$ cat config.mk
export PLATFORM = ihp-sg13g2
export DESIGN_NAME = ls_issue_queue
export DESIGN_NICKNAME = d
export VERILOG_FILES = /design/src/rtl/cobalt_pkg.sv /design/src/rtl/ls_operand_slot.sv /design/src/rtl/ls_issue_queue.sv
export SDC_FILE = /design/constraint.sdc
export NUM_CORES = 1
export LEC_CHECK = 0
export BUFFER_PORTS_ARGS = -buffer_cell sg13g2_buf_2
export CORE_MARGIN = 20
export CORE_UTILIZATION = 54
export CTS_CLUSTER_DIAMETER = 200
export DETAILED_ROUTE_END_ITERATION = 8
export GPL_ROUTABILITY_DRIVEN = 0
export HOLD_SLACK_MARGIN = 0.05
export PLACE_DENSITY_LB_ADDON = 0.15
export SLEW_MARGIN = 20
export SYNTH_ARGS = -nofsm -noshare
export SYNTH_HDL_FRONTEND = slang
export SYNTH_SLANG_ARGS = --single-unit
$ cat constraint.sdc
create_clock -name clk -period 2.3 [get_ports clk]
set_clock_uncertainty 0.1 [all_clocks]
set_input_delay 0.575 -clock clk [delete_from_list [all_inputs] [get_ports clk]]
set_output_delay 0.575 -clock clk [all_outputs]
set_load 0.02 [all_outputs]
$ cat src/rtl/cobalt_pkg.sv
// rtl/cobalt_pkg.sv - shared types for the Cobalt load/store issue queue
package cobalt_pkg;

  localparam int TAG_W = 6;
  localparam int XLEN  = 32;

  typedef enum logic {
    OP_LOAD  = 1'b0,
    OP_STORE = 1'b1
  } op_kind_e;

  typedef struct packed {
    logic             valid;
    op_kind_e         kind;
    logic             base_rdy;
    logic [TAG_W-1:0] base_tag;
    logic [XLEN-1:0]  base_val;
    logic             data_rdy;
    logic [TAG_W-1:0] data_tag;
    logic [XLEN-1:0]  data_val;
    logic [15:0]      imm;
    logic [TAG_W-1:0] dst_tag;
  } lsq_entry_t;

  function automatic logic [XLEN-1:0] ea_calc(input logic [XLEN-1:0] base,
                                              input logic [15:0] imm);
    return base + {{(XLEN-16){imm[15]}}, imm};
  endfunction

endpackage

$ cat src/rtl/ls_operand_slot.sv
// rtl/ls_operand_slot.sv - next-state of one operand: dispatch write plus CDB capture
module ls_operand_slot #(
  parameter int TAG_W = cobalt_pkg::TAG_W
) (
  input  logic             wr_en,
  input  logic             wr_rdy,
  input  logic [TAG_W-1:0] wr_tag,
  input  logic [31:0]      wr_val,
  input  logic             cur_rdy,
  input  logic [TAG_W-1:0] cur_tag,
  input  logic [31:0]      cur_val,
  input  logic             cdb_valid,
  input  logic [TAG_W-1:0] cdb_tag,
  input  logic [31:0]      cdb_data,
  output logic             nxt_rdy,
  output logic [TAG_W-1:0] nxt_tag,
  output logic [31:0]      nxt_val
);
  import cobalt_pkg::*;

  logic wr_hit;
  logic cur_hit;

  assign wr_hit  = cdb_valid && (cdb_tag == wr_tag);
  assign cur_hit = cdb_valid && !cur_rdy && (cdb_tag == cur_tag);

  always_comb begin
    nxt_rdy = cur_rdy;
    nxt_tag = cur_tag;
    nxt_val = cur_val;
    if (wr_en) begin
      nxt_tag = wr_tag;
      // a broadcast in the dispatch cycle would otherwise be missed forever
      if (wr_rdy) begin
        nxt_rdy = 1'b1;
        nxt_val = wr_val;
      end else if (wr_hit) begin
        nxt_rdy = 1'b1;
        nxt_val = cdb_data;
      end else begin
        nxt_rdy = 1'b0;
        nxt_val = wr_val;
      end
    end else if (cur_hit) begin
      nxt_rdy = 1'b1;
      nxt_val = cdb_data;
    end
  end

endmodule

$ cat src/rtl/ls_issue_queue.sv
// rtl/ls_issue_queue.sv - in-order load/store issue queue feeding the data cache
module ls_issue_queue #(
  parameter int DEPTH = 4,
  parameter int TAG_W = cobalt_pkg::TAG_W
) (
  input  logic             clk,
  input  logic             rst_n,
  input  logic             flush,
  input  logic             disp_valid,
  output logic             disp_ready,
  input  logic             disp_is_store,
  input  logic             disp_base_rdy,
  input  logic [TAG_W-1:0] disp_base_tag,
  input  logic [31:0]      disp_base_val,
  input  logic             disp_data_rdy,
  input  logic [TAG_W-1:0] disp_data_tag,
  input  logic [31:0]      disp_data_val,
  input  logic [15:0]      disp_imm,
  input  logic [TAG_W-1:0] disp_dst_tag,
  input  logic             cdb_valid,
  input  logic [TAG_W-1:0] cdb_tag,
  input  logic [31:0]      cdb_data,
  output logic             dc_valid,
  output logic             dc_wen,
  output logic [31:0]      dc_addr,
  output logic [31:0]      dc_wdata,
  output logic [TAG_W-1:0] dc_tag
);
  import cobalt_pkg::*;

  localparam int PTR_W = $clog2(DEPTH);
  localparam int CNT_W = PTR_W + 1;

  logic [PTR_W-1:0] head_q, head_d, tail_q, tail_d;
  logic [CNT_W-1:0] count_q, count_d;
  lsq_entry_t       ent_q [DEPTH];
  lsq_entry_t       ent_d [DEPTH];
  lsq_entry_t       hd;

  logic             dc_valid_q, dc_valid_d;
  logic             dc_wen_q, dc_wen_d;
  logic [31:0]      dc_addr_q, dc_addr_d;
  logic [31:0]      dc_wdata_q, dc_wdata_d;
  logic [TAG_W-1:0] dc_tag_q, dc_tag_d;

  logic             enq, can_issue, iss;
  logic             data_wr_rdy;
  logic [31:0]      data_wr_val;
  logic [DEPTH-1:0] slot_wr;

  logic [DEPTH-1:0] b_rdy_n, d_rdy_n;
  logic [TAG_W-1:0] b_tag_n [DEPTH];
  logic [TAG_W-1:0] d_tag_n [DEPTH];
  logic [31:0]      b_val_n [DEPTH];
  logic [31:0]      d_val_n [DEPTH];

  // loads carry no store data: mark it ready with a zero value
  assign data_wr_rdy = disp_is_store ? disp_data_rdy : 1'b1;
  assign data_wr_val = disp_is_store ? disp_data_val : 32'h0;

  assign hd         = ent_q[head_q];
  assign disp_ready = (count_q != CNT_W'(DEPTH));
  assign enq        = disp_valid && disp_ready && !flush;
  assign can_issue  = (count_q != '0) && hd.valid && hd.base_rdy &&
                      ((hd.kind == OP_LOAD) || hd.data_rdy);
  assign iss        = can_issue && !flush;

  for (genvar g = 0; g < DEPTH; g++) begin : g_ent
    assign slot_wr[g] = enq && (tail_q == PTR_W'(g));

    ls_operand_slot #(.TAG_W(TAG_W)) u_base (
      .wr_en     (slot_wr[g]),
      .wr_rdy    (disp_base_rdy),
      .wr_tag    (disp_base_tag),
      .wr_val    (disp_base_val),
      .cur_rdy   (ent_q[g].base_rdy),
      .cur_tag   (ent_q[g].base_tag),
      .cur_val   (ent_q[g].base_val),
      .cdb_valid (cdb_valid),
      .cdb_tag   (cdb_tag),
      .cdb_data  (cdb_data),
      .nxt_rdy   (b_rdy_n[g]),
      .nxt_tag   (b_tag_n[g]),
      .nxt_val   (b_val_n[g])
    );

    ls_operand_slot #(.TAG_W(TAG_W)) u_data (
      .wr_en     (slot_wr[g]),
      .wr_rdy    (data_wr_rdy),
      .wr_tag    (disp_data_tag),
      .wr_val    (data_wr_val),
      .cur_rdy   (ent_q[g].data_rdy),
      .cur_tag   (ent_q[g].data_tag),
      .cur_val   (ent_q[g].data_val),
      .cdb_valid (cdb_valid),
      .cdb_tag   (cdb_tag),
      .cdb_data  (cdb_data),
      .nxt_rdy   (d_rdy_n[g]),
      .nxt_tag   (d_tag_n[g]),
      .nxt_val   (d_val_n[g])
    );
  end

  always_comb begin
    head_d     = head_q;
    tail_d     = tail_q;
    count_d    = count_q;
    dc_valid_d = 1'b0;
    dc_wen_d   = 1'b0;
    dc_addr_d  = dc_addr_q;
    dc_wdata_d = dc_wdata_q;
    dc_tag_d   = dc_tag_q;
    for (int i = 0; i < DEPTH; i++) begin
      ent_d[i]          = ent_q[i];
      ent_d[i].base_rdy = b_rdy_n[i];
      ent_d[i].base_tag = b_tag_n[i];
      ent_d[i].base_val = b_val_n[i];
      ent_d[i].data_rdy = d_rdy_n[i];
      ent_d[i].data_tag = d_tag_n[i];
      ent_d[i].data_val = d_val_n[i];
    end

    if (flush) begin
      head_d  = '0;
      tail_d  = '0;
      count_d = '0;
      for (int i = 0; i < DEPTH; i++) ent_d[i].valid = 1'b0;
    end else begin
      if (enq) begin
        ent_d[tail_q].valid   = 1'b1;
        ent_d[tail_q].kind    = disp_is_store ? OP_STORE : OP_LOAD;
        ent_d[tail_q].imm     = disp_imm;
        ent_d[tail_q].dst_tag = disp_dst_tag;
        tail_d                = tail_q + 1'b1;
      end
      if (iss) begin
        ent_d[head_q].valid = 1'b0;
        head_d              = head_q + 1'b1;
        dc_valid_d          = 1'b1;
        dc_wen_d            = (hd.kind == OP_STORE);
        dc_addr_d           = ea_calc(hd.base_val, hd.imm);
        dc_wdata_d          = hd.data_val;
        dc_tag_d            = hd.dst_tag;
      end
      case ({enq, iss})
        2'b10:   count_d = count_q + 1'b1;
        2'b01:   count_d = count_q - 1'b1;
        default: count_d = count_q;
      endcase
    end
  end

  always_ff @(posedge clk or negedge rst_n) begin
    if (!rst_n) begin
      head_q     <= '0;
      tail_q     <= '0;
      count_q    <= '0;
      for (int i = 0; i < DEPTH; i++) ent_q[i] <= '0;
      dc_valid_q <= 1'b0;
      dc_wen_q   <= 1'b0;
      dc_addr_q  <= '0;
      dc_wdata_q <= '0;
      dc_tag_q   <= '0;
    end else begin
      head_q     <= head_d;
      tail_q     <= tail_d;
      count_q    <= count_d;
      for (int i = 0; i < DEPTH; i++) ent_q[i] <= ent_d[i];
      dc_valid_q <= dc_valid_d;
      dc_wen_q   <= dc_wen_d;
      dc_addr_q  <= dc_addr_d;
      dc_wdata_q <= dc_wdata_d;
      dc_tag_q   <= dc_tag_d;
    end
  end

  assign dc_valid = dc_valid_q;
  assign dc_wen   = dc_wen_q;
  assign dc_addr  = dc_addr_q;
  assign dc_wdata = dc_wdata_q;
  assign dc_tag   = dc_tag_q;

endmodule
==> flow_summary.json, run 1 <==
{
  "io_buffers": 216,
  "violations": "fanout limit, setup timing",
  "reg2reg_slack_ns": -0.03,
  "initial_utilization_pct": 54.62,
  "ys_warn_count": 1,
  "grt_max_degree": 17,
  "syn_area_sq_um": 46700,
  "drv_fanout": 1,
  "fill_cells": 4002,
  "grt_pass1_vias": 22270,
  "worstPathArrival_ns": 2.43,
  "vias_per_cell": 7.030,
  "drt_wl_total_mm": 114.3,
  "worst_slew_pin_slew_ns": 0.6236,
  "fmax_ghz": 0.4296,
  "worstRegToRegCells": 14,
  "grt_antenna_before_repair": 0,
  "mostFrequentLayoutCells": "dfrbpq_1 (485), buf_1 (405), buf_2 (313)",
  "r2r-end": "dc_addr[31]",
  "power_mw": 30.56,
  "grt_overflow": 0,
  "leakage_nw": 2287,
  "drt_iter0_markers": 1596,
  "num_tap_cells": 0,
  "stdcell_count": 3118,
  "final_cell_area_sq_um": 55770,
  "path_max_fanout": 6,
  "hold_buffers": 0,
  "clock_path_buffers": 3,
  "synth_top_area_share_pct": 51.09,
  "grt_pass1_wl_mm": 168.6,
  "synth-seq-cells": 487,
  "drt-pass1-iter-count": 5,
  "yosys.area.top_type": "dfrbpq_1",
  "cts.sinks": 487,
  "netlist_instances": 2508,
  "num_rows": 77,
  "core_area_sq_um": 85500,
  "critPathLaunch": "head_q[1]",
  "timing.final.ws_setup_ns": -0.02760,
  "die_width_microns": 334.1,
  "track_usage_pct": 12.97,
  "drtAntennaViolNets": 0,
  "r2r-start": "head_q[1]",
  "setup_viol": 5,
  "vias": 21920,
  "diodes": 0,
  "worstPathRequired_ns": 2.40,
  "drc": 0,
  "clock_latency_ns": 0.32,
  "dp_hpwl_mm": 88.86,
  "cap_violations": 0,
  "slew_viol_final": 0,
  "cts_tree": "done",
  "powerDensity_nw_per_um2": 547.9,
  "status": "finished, violations left",
  "avgSynthCellArea_sq_um": 18.62,
  "drive_gt1_share_pct": 17.58,
  "crit_type": "flop to flop",
  "layout.nets": 3260,
  "dp_cells": 2981,
  "layout_commonest_cell": "dfrbpq_1",
  "ir_drop_mv": 12.55,
  "cts_root_buf": "buf_16",
  "holdCritPathClass": "flop to flop",
  "area_growth_pct": 19.42,
  "dieArea_sq_um": 111600,
  "finalHoldViolCount": 0,
  "routedWlPerCell_microns": 36.64,
  "grt_setup_unrepaired": "yes",
  "min_period_ns": 2.328,
  "final_util_pct": 65.22,
  "ioPinCount": 217,
  "placed_area_sq_um": 51330,
  "setup.worst_path.end_class": "flop",
  "die_y_microns": 334.1,
  "crit_path_end": "dc_addr[31]",
  "cts_inserted_buffers": 78,
  "start_kind": "flop",
  "ys.flop_type": "dfrbpq_1",
  "synth_area_leaders": "dfrbpq_1 (51%), mux4_1 (7.2%), mux2_1 (7.0%)",
  "h-tree-depth": 4,
  "synth_cell_types": 37,
  "fin_crit_sh_pct": 101.2,
  "setup_tns_ns": -0.07447,
  "slew_headroom_pct": 75.13,
  "syn-num-nets": 2652,
  "path_clk_slew_ns": 0.02,
  "seq_area_frac_synth_pct": 51.09
}
[worst min-delay path by stage]
stage	from	endpoint	slack, ns	depth (start not counted)
5_1_grt	dc_addr[11]	dc_addr[11]	0.20	2
3_5_place_dp	dc_addr[11]	dc_addr[11]	0.18	2
3_3_place_gp	dc_addr[11]	dc_addr[11]	0.17	2
4_1_cts	dc_addr[11]	dc_addr[11]	0.18	2
6_report	dc_addr[7]	dc_addr[7]	0.18	2
2_1_floorplan	ent_q[203]	ent_q[203]	0.18	2
[power by group]
part	internal, mW	switching (mW)
clock network	5.11	2.59
registers	15.6	1.20
logic	2.85	3.14
[per-stage QoR]
step	setup slack (ns)	hold WS, ns
floorplan	0.1079	0.1770
global placement	-0.09855	0.1720
detailed placement	-0.1475	0.1763
CTS	-0.03587	0.1834
global route	-0.1664	0.1951
finish	-0.02760	0.1795
[cells in the mapped netlist (39+ instances only)]
| library cell | count |
|---|---|
| dfrbpq_1 | 487 |
| nand2_1 | 284 |
| o21ai_1 | 274 |
| buf_1 | 223 |
| mux2_1 | 181 |
| nor2_1 | 168 |
| a21oi_1 | 162 |
| a22oi_1 | 139 |
| mux4_1 | 88 |
| xnor2_1 | 58 |
| buf_2 | 54 |
| inv_1 | 51 |
| xor2_1 | 42 |
| and3_1 | 39 |
[repair_timing]
item,CTS,global route
setup buffers,35,23
resized for setup,30,40
setup endpoints to repair,23,22
pin swaps,35,47
endpoints found under the hold margin,0,0
[routing by layer]
metal | global-route usage [%] | routed length, microns | part of all wire [%]
Metal5 | 0 | 148 | 0.13
Metal2 | 30.86 | 56190 | 49
Metal3 | 21.43 | 51960 | 45
Metal4 | 0.5701 | 5959 | 5.2
[critical path, cell delays in order (launching register included)]
cell	delay, ns
dfrbpq_2	0.20
buf_8	0.10
mux4_1	0.29
a21o_1	0.15
a221oi_1	0.17
a21o_2	0.18
a21oi_2	0.10
nor4_2	0.18
buf_1	0.13
nor4_2	0.05
buf_2	0.09
o21ai_1	0.11
buf_1	0.11
and4_1	0.16
or4_1	0.07
[kinds of logic (layout without fill, tap and decap cells)]
group           count (synthesis)  after routing  share of synthesized area, %
buf+inv                       348            958                         6.128
simple gates                  681            681                         12.29
mux                           269            269                         14.21
xor+xnor                      100            100                         3.109
flops                         487            487                         51.09
compound gates                623            623                         13.16
[registers in the layout, indices dropped and copies added, names as in the netlist]
name and cells:
dc_addr 32, ent_q 408, tail_q 2, dc_wdata 32
count_q 3, head_q 2, dc_tag 6, dc_valid 1
dc_wen 1
[final cells by class]
class | instances | area, sq um | share of cell area [%]
multi-input combinational | 1673 | 20200 | 36.23
clock buffer | 81 | 3674 | 6.588
sequential | 487 | 23860 | 42.79
timing repair buffer | 824 | 7738 | 13.88
inverter | 52 | 284.9 | 0.5108
clock inverter | 1 | 5.443 | 0.009761
Note: power is estimated with default switching activity, not from simulation.
==> inputs of run 2 (changes only) <==
--- a/config.mk
+++ b/config.mk
@@ -6,6 +6,7 @@
 export NUM_CORES = 1
 export LEC_CHECK = 0
 export BUFFER_PORTS_ARGS = -buffer_cell sg13g2_buf_2
+export CAP_MARGIN = 10
 export CORE_MARGIN = 20
 export CORE_UTILIZATION = 54
 export CTS_CLUSTER_DIAMETER = 200
@@ -13,6 +14,7 @@
 export GPL_ROUTABILITY_DRIVEN = 0
 export HOLD_SLACK_MARGIN = 0.05
 export PLACE_DENSITY_LB_ADDON = 0.15
+export SKIP_CTS_REPAIR_TIMING = 1
 export SLEW_MARGIN = 20
 export SYNTH_ARGS = -nofsm -noshare
 export SYNTH_HDL_FRONTEND = slang
==> run 2 against run 1 <==
The run still ends with fanout limit, setup timing unresolved. Die area stayed put. Final cell count is 1.2% lower. Utilization is 0.45 points lower. Total power is 0.60% lower. Cell area is 0.68% lower. Routed wire length is 0.86% lower. Sequential share of layout area is 0.29 points higher. Highest routed layer unchanged. Combinational power is 3% lower. Sequential power hardly changed. Global-route usage is 0.089 points lower. Critical path type unchanged. Clock-buffer cell count stayed put.
==> flow_summary.json, run 2 (synthesis results as in run 1) <==
{
  "track_usage_pct": 12.88,
  "ir_drop_mv": 11.08,
  "cp.buffers_inverters": 4,
  "clock_path_buffers": 3,
  "metal4RoutedLength_mm": 5.790,
  "holdCritPathClass": "flop to flop",
  "timing.final.ws_setup_ns": -0.1048,
  "crit_chain": "buf_8, mux4_1, buf_1, nand2_1, o21ai_1, a21o_1, a22oi_1, and3_1, buf_2, o21ai_1, nand3_1, buf_4, a221oi_1, nand3b_1",
  "layout.nets": 3224,
  "vias": 21720,
  "drt_iter0_markers": 1514,
  "critPathTopFamily": "compound AO/OA/AOI/OAI gates",
  "largest_reg_flops": 408,
  "cpPeakStageDelay_ns": 0.26,
  "min_to": "dc_addr[11]",
  "core_area_sq_um": 85500,
  "regArea_sq_um": 23860,
  "diodes": 0,
  "status": "finished, violations left",
  "worstPathRequired_ns": 2.39,
  "worstPathArrival_ns": 2.49,
  "fill_cells": 4016,
  "dp_hpwl_mm": 88.86,
  "num_tap_cells": 0,
  "worst_slew_pin_slew_ns": 0.4239,
  "r2r-end": "dc_addr[30]",
  "worstRegToRegCells": 14,
  "min_period_ns": 2.405,
  "slowest_stage": "mux4_1",
  "slew_viol_final": 0,
  "drt-pass1-iter-count": 5,
  "cts_root_buf": "buf_16",
  "mostFrequentLayoutCells": "dfrbpq_1 (485), buf_1 (374), buf_2 (310)",
  "start_kind": "flop",
  "area_growth_pct": 18.60,
  "drt_wl_total_mm": 113.3,
  "wl_metal2_mm": 55.52,
  "cts_tree": "done",
  "violations": "fanout limit, setup timing",
  "fmax_ghz": 0.4158,
  "h-tree-depth": 4,
  "setup_tns_ns": -0.7107,
  "die_width_microns": 334.1,
  "preCtsSetupSlack_ns": -0.1475,
  "grt_pass1_vias": 22110,
  "min_path_cells": 2,
  "drtAntennaViolNets": 0,
  "routedWlPerCell_microns": 36.76,
  "grt_pass1_wl_mm": 167.4,
  "grt_setup_unrepaired": "yes",
  "grt_overflow": 0,
  "fin_crit_sh_pct": 104.6,
  "num_rows": 77,
  "crit_type": "flop to flop",
  "dieArea_sq_um": 111600,
  "vias_per_cell": 7.048,
  "reg2reg_slack_ns": -0.10,
  "layout_commonest_cell": "dfrbpq_1",
  "grt_max_degree": 17,
  "top_register": "ent_q",
  "cap_violations": 0,
  "top_layer": "Metal5",
  "ioPinCount": 217,
  "crit_top_cell": "o21ai_1",
  "drv_fanout": 1,
  "drive_gt1_share_pct": 17.20,
  "cts.sinks": 487,
  "cts_inserted_buffers": 78,
  "setup_viol": 16,
  "drc": 0,
  "multi_input_area_sq_um": 20130,
  "io_buffers": 216,
  "clock_latency_ns": 0.34,
  "grt_antenna_before_repair": 0,
  "final_util_pct": 64.78,
  "die_y_microns": 334.1,
  "r2r-start": "head_q[1]",
  "powerDensity_nw_per_um2": 548.4,
  "hold_start": "dc_addr[11]",
  "setup.worst_path.end_class": "flop",
  "leakage_nw": 2306,
  "path_max_fanout": 6,
  "finalHoldViolCount": 0,
  "initial_utilization_pct": 54.62,
  "slew_headroom_pct": 83.09,
  "path_clk_slew_ns": 0.02,
  "dr_wl_metal3_mm": 51.86
}
-- run 2: cell types whose count changed in the layout (fill, tap and decap cells not counted), sizes merged --
cell	previous run	this run
buf	905	869
-- run 2: how the worst max path moves through the flow --
stage / startpoint / to / slack [ns] / cells after the start
after floorplan: head_q[1] / dc_addr[31] / 0.11 / 15
after global placement: cdb_tag[0] / ent_q[291] / -0.1 / 12
after detailed placement: head_q[0] / dc_addr[31] / -0.15 / 13
after CTS: head_q[0] / dc_addr[31] / -0.20 / 13
after global routing: head_q[1] / dc_addr[28] / -0.31 / 14
final: head_q[1] / dc_addr[30] / -0.10 / 14
-- run 2: stage by stage --
step                cells  power (mW)  hold WS [ns]  cell area [sq um]
global route         3082       31.44        0.1601              55390
global placement     2980       22.33        0.1720              51320
finish               3082       30.37        0.1796              55390
CTS                  3063       30.21        0.1834              55010
detailed placement   2981       22.53        0.1763              51330
floorplan            2508       20.30        0.1770              46700
-- run 2: worst reg2reg max path, delay by kind of cell (launching register included) --
family                 cells  stage delay (ns)
buffers and inverters      4             0.46
muxes                      1             0.26
and+or+nand+nor            4             0.44
DFF                        1             0.20
AOI/OAI and AO/OA          5             0.78
-- run 2: cell type report --
cell class                 count  area share [%]
inverter                      52          0.5143
sequential                   487           43.08
clock inverter                 1        0.009828
clock buffer                  81           6.634
timing repair buffer         788           13.41
multi-input combinational   1673           36.35
-- run 2: where the power goes --
part / total, mW / internal, mW / switching [mW]
registers: 16.8 / 15.6 / 1.20
logic: 5.82 / 2.75 / 3.07
clock network: 7.71 / 5.12 / 2.59
total: 30.4 / 23.5 / 6.86
-- run 2: per-layer routing --
metal | up-vias | global-route usage (%)
Metal1 | 10510 | -
Metal2 | 10440 | 30.49
Metal3 | 765 | 21.39
Metal4 | 12 | 0.5891
Metal5 | - | 0
==> inputs of run 3 (changes only) <==
--- a/config.mk
+++ b/config.mk
@@ -7,8 +7,11 @@
 export LEC_CHECK = 0
 export BUFFER_PORTS_ARGS = -buffer_cell sg13g2_buf_2
 export CAP_MARGIN = 10
+export CELL_PAD_IN_SITES_DETAIL_PLACEMENT = 0
+export CELL_PAD_IN_SITES_GLOBAL_PLACEMENT = 1
+export CORE_ASPECT_RATIO = 0.8
 export CORE_MARGIN = 20
-export CORE_UTILIZATION = 54
+export CORE_UTILIZATION = 45
 export CTS_CLUSTER_DIAMETER = 200
 export DETAILED_ROUTE_END_ITERATION = 8
 export GPL_ROUTABILITY_DRIVEN = 0
==> run 3 against run 2 <==
The run still ends with fanout limit, setup timing unresolved. Hold slack gained 0.0040 ns. Final cell count rose by 1.1%. Via count down 1.4%. Setup slack better by 0.077 ns. Utilization is 9.8 points lower. Register-to-register slack improved by 0.08 ns. Fmax rose by 3.3%. Total power rose by 0.38%.
==> flow_summary.json, run 3 (synthesis results as in run 1) <==
{
  "status": "finished, violations left",
  "violations": "fanout limit, setup timing",
  "drt-pass1-iter-count": 5,
  "worst_slew_pin_slew_ns": 0.5644,
  "worstPathArrival_ns": 2.43,
  "clock_path_buffers": 3,
  "holdCritPathClass": "flop to flop",
  "die_width_microns": 400.2,
  "io_buffers": 216,
  "worstPathRequired_ns": 2.40,
  "leakage_nw": 3283,
  "crit_chain": "buf_8, buf_8, mux4_1, buf_2, nor2_1, o21ai_1, a21o_1, a22oi_1, and3_2, buf_1, nor4_2, o21ai_1, mux2_1, or4_1",
  "vias_per_cell": 6.875,
  "path_max_fanout": 8,
  "h-tree-depth": 4,
  "die_y_microns": 328.1,
  "start_kind": "flop",
  "clock_latency_ns": 0.33,
  "cts_tree": "done",
  "finalHoldViolCount": 0,
  "drc": 0,
  "drive_gt1_share_pct": 17.62,
  "core_area_sq_um": 102100,
  "grt_overflow": 0,
  "layout_commonest_cell": "dfrbpq_1",
  "grt_pass1_wl_mm": 170.6,
  "setup_viol": 2,
  "setup_tns_ns": -0.02967,
  "powerDensity_nw_per_um2": 543.8,
  "cap_violations": 0,
  "setup.worst_path.end_class": "flop",
  "top_register": "ent_q",
  "dp_hpwl_mm": 92.07,
  "num_tap_cells": 0,
  "drv_fanout": 1,
  "slowest_stage": "mux4_1",
  "timing.final.ws_setup_ns": -0.02777,
  "power_mw": 30.49,
  "ir_drop_mv": 9.083,
  "fin_crit_sh_pct": 101.2,
  "track_usage_pct": 11.21,
  "cts_root_buf": "buf_16",
  "ioPinCount": 217,
  "slew_headroom_pct": 77.49,
  "mostFrequentLayoutCells": "dfrbpq_1 (485), buf_1 (390), buf_2 (307)",
  "cp.buffers_inverters": 4,
  "layout.nets": 3258,
  "reg2reg_slack_ns": -0.03,
  "cpPeakStageDelay_ns": 0.24,
  "fmax_ghz": 0.4296,
  "grt_setup_unrepaired": "yes",
  "fill_cells": 5454,
  "grt_pass1_vias": 22230,
  "min_period_ns": 2.328,
  "diodes": 0,
  "preCtsSetupSlack_ns": -0.2095,
  "final_util_pct": 54.93,
  "vias": 21420,
  "finalHoldWorstSlack_ns": 0.1836,
  "drt_iter0_markers": 1080,
  "crit_type": "flop to flop",
  "routedWlPerCell_microns": 37.28,
  "slew_viol_final": 0,
  "cts.sinks": 487,
  "grt_antenna_before_repair": 0,
  "critPathTopFamily": "simple AND/OR/NAND/NOR gates",
  "initial_utilization_pct": 45.76,
  "grt_max_degree": 17,
  "dieArea_sq_um": 131300,
  "cts_inserted_buffers": 78,
  "drtAntennaViolNets": 0,
  "area_growth_pct": 20.05,
  "largest_reg_flops": 408,
  "drt_wl_total_mm": 116.2,
  "path_clk_slew_ns": 0.03,
  "num_rows": 75
}
run 3: cell count changes in the layout (fill, tap and decap cells not counted), sizes merged:
| cell | delta |
|---|---|
| buf | +34 |
run 3: area by class of cell:
cell class / instances / area [sq um] / area share (%)
sequential: 487 / 23860 / 42.56
timing repair buffer: 822 / 8101 / 14.45
multi-input combinational: 1673 / 20140 / 35.92
clock inverter: 1 / 5.443 / 0.009709
clock buffer: 81 / 3674 / 6.554
inverter: 52 / 284.9 / 0.5081
run 3: where the power goes:
group / internal (mW) / switching, mW
Sequential: 15.6 / 1.15
Combinational: 2.85 / 3.06
Clock: 5.12 / 2.65
Total: 23.6 / 6.87
run 3: stage by stage:
step           instance area, sq um  instances
2_1_floorplan                 46700       2508
3_3_place_gp                  51830       3006
3_5_place_dp                  51850       3008
4_1_cts                       55530       3090
5_1_grt                       56060       3116
6_report                      56060       3116
run 3: routing by layer:
| metal | wire length, microns | part of all wire [%] | vias to the layer above | GRT usage [%] |
|---|---|---|---|---|
| Metal5 | 237 | 0.20 | - | 0.07754 |
| Metal4 | 3817 | 3.3 | 16 | 0.1639 |
| Metal3 | 51960 | 45 | 528 | 18.47 |
| Metal2 | 60160 | 52 | 10290 | 26.97 |
| Metal1 | - | - | 10590 | - |
run 3: final timing paths:
kind / from / end / depth (start not counted)
max in group asynchronous: rst_n / ent_q[46] / 4
min in group asynchronous: rst_n / ent_q[346] / 1
worst max-delay path: head_q[1] / dc_addr[31] / 14
worst min-delay path: dc_addr[7] / dc_addr[7] / 2
worst max register to register: head_q[1] / dc_addr[31] / 14
worst min register to register: dc_addr[7] / dc_addr[7] / 2
run 3: worst min-delay path, stage by stage (launching register included):
cell and delay [ns]:
dfrbpq_1 0.17, nand2_1 0.04, o21ai_1 0.04
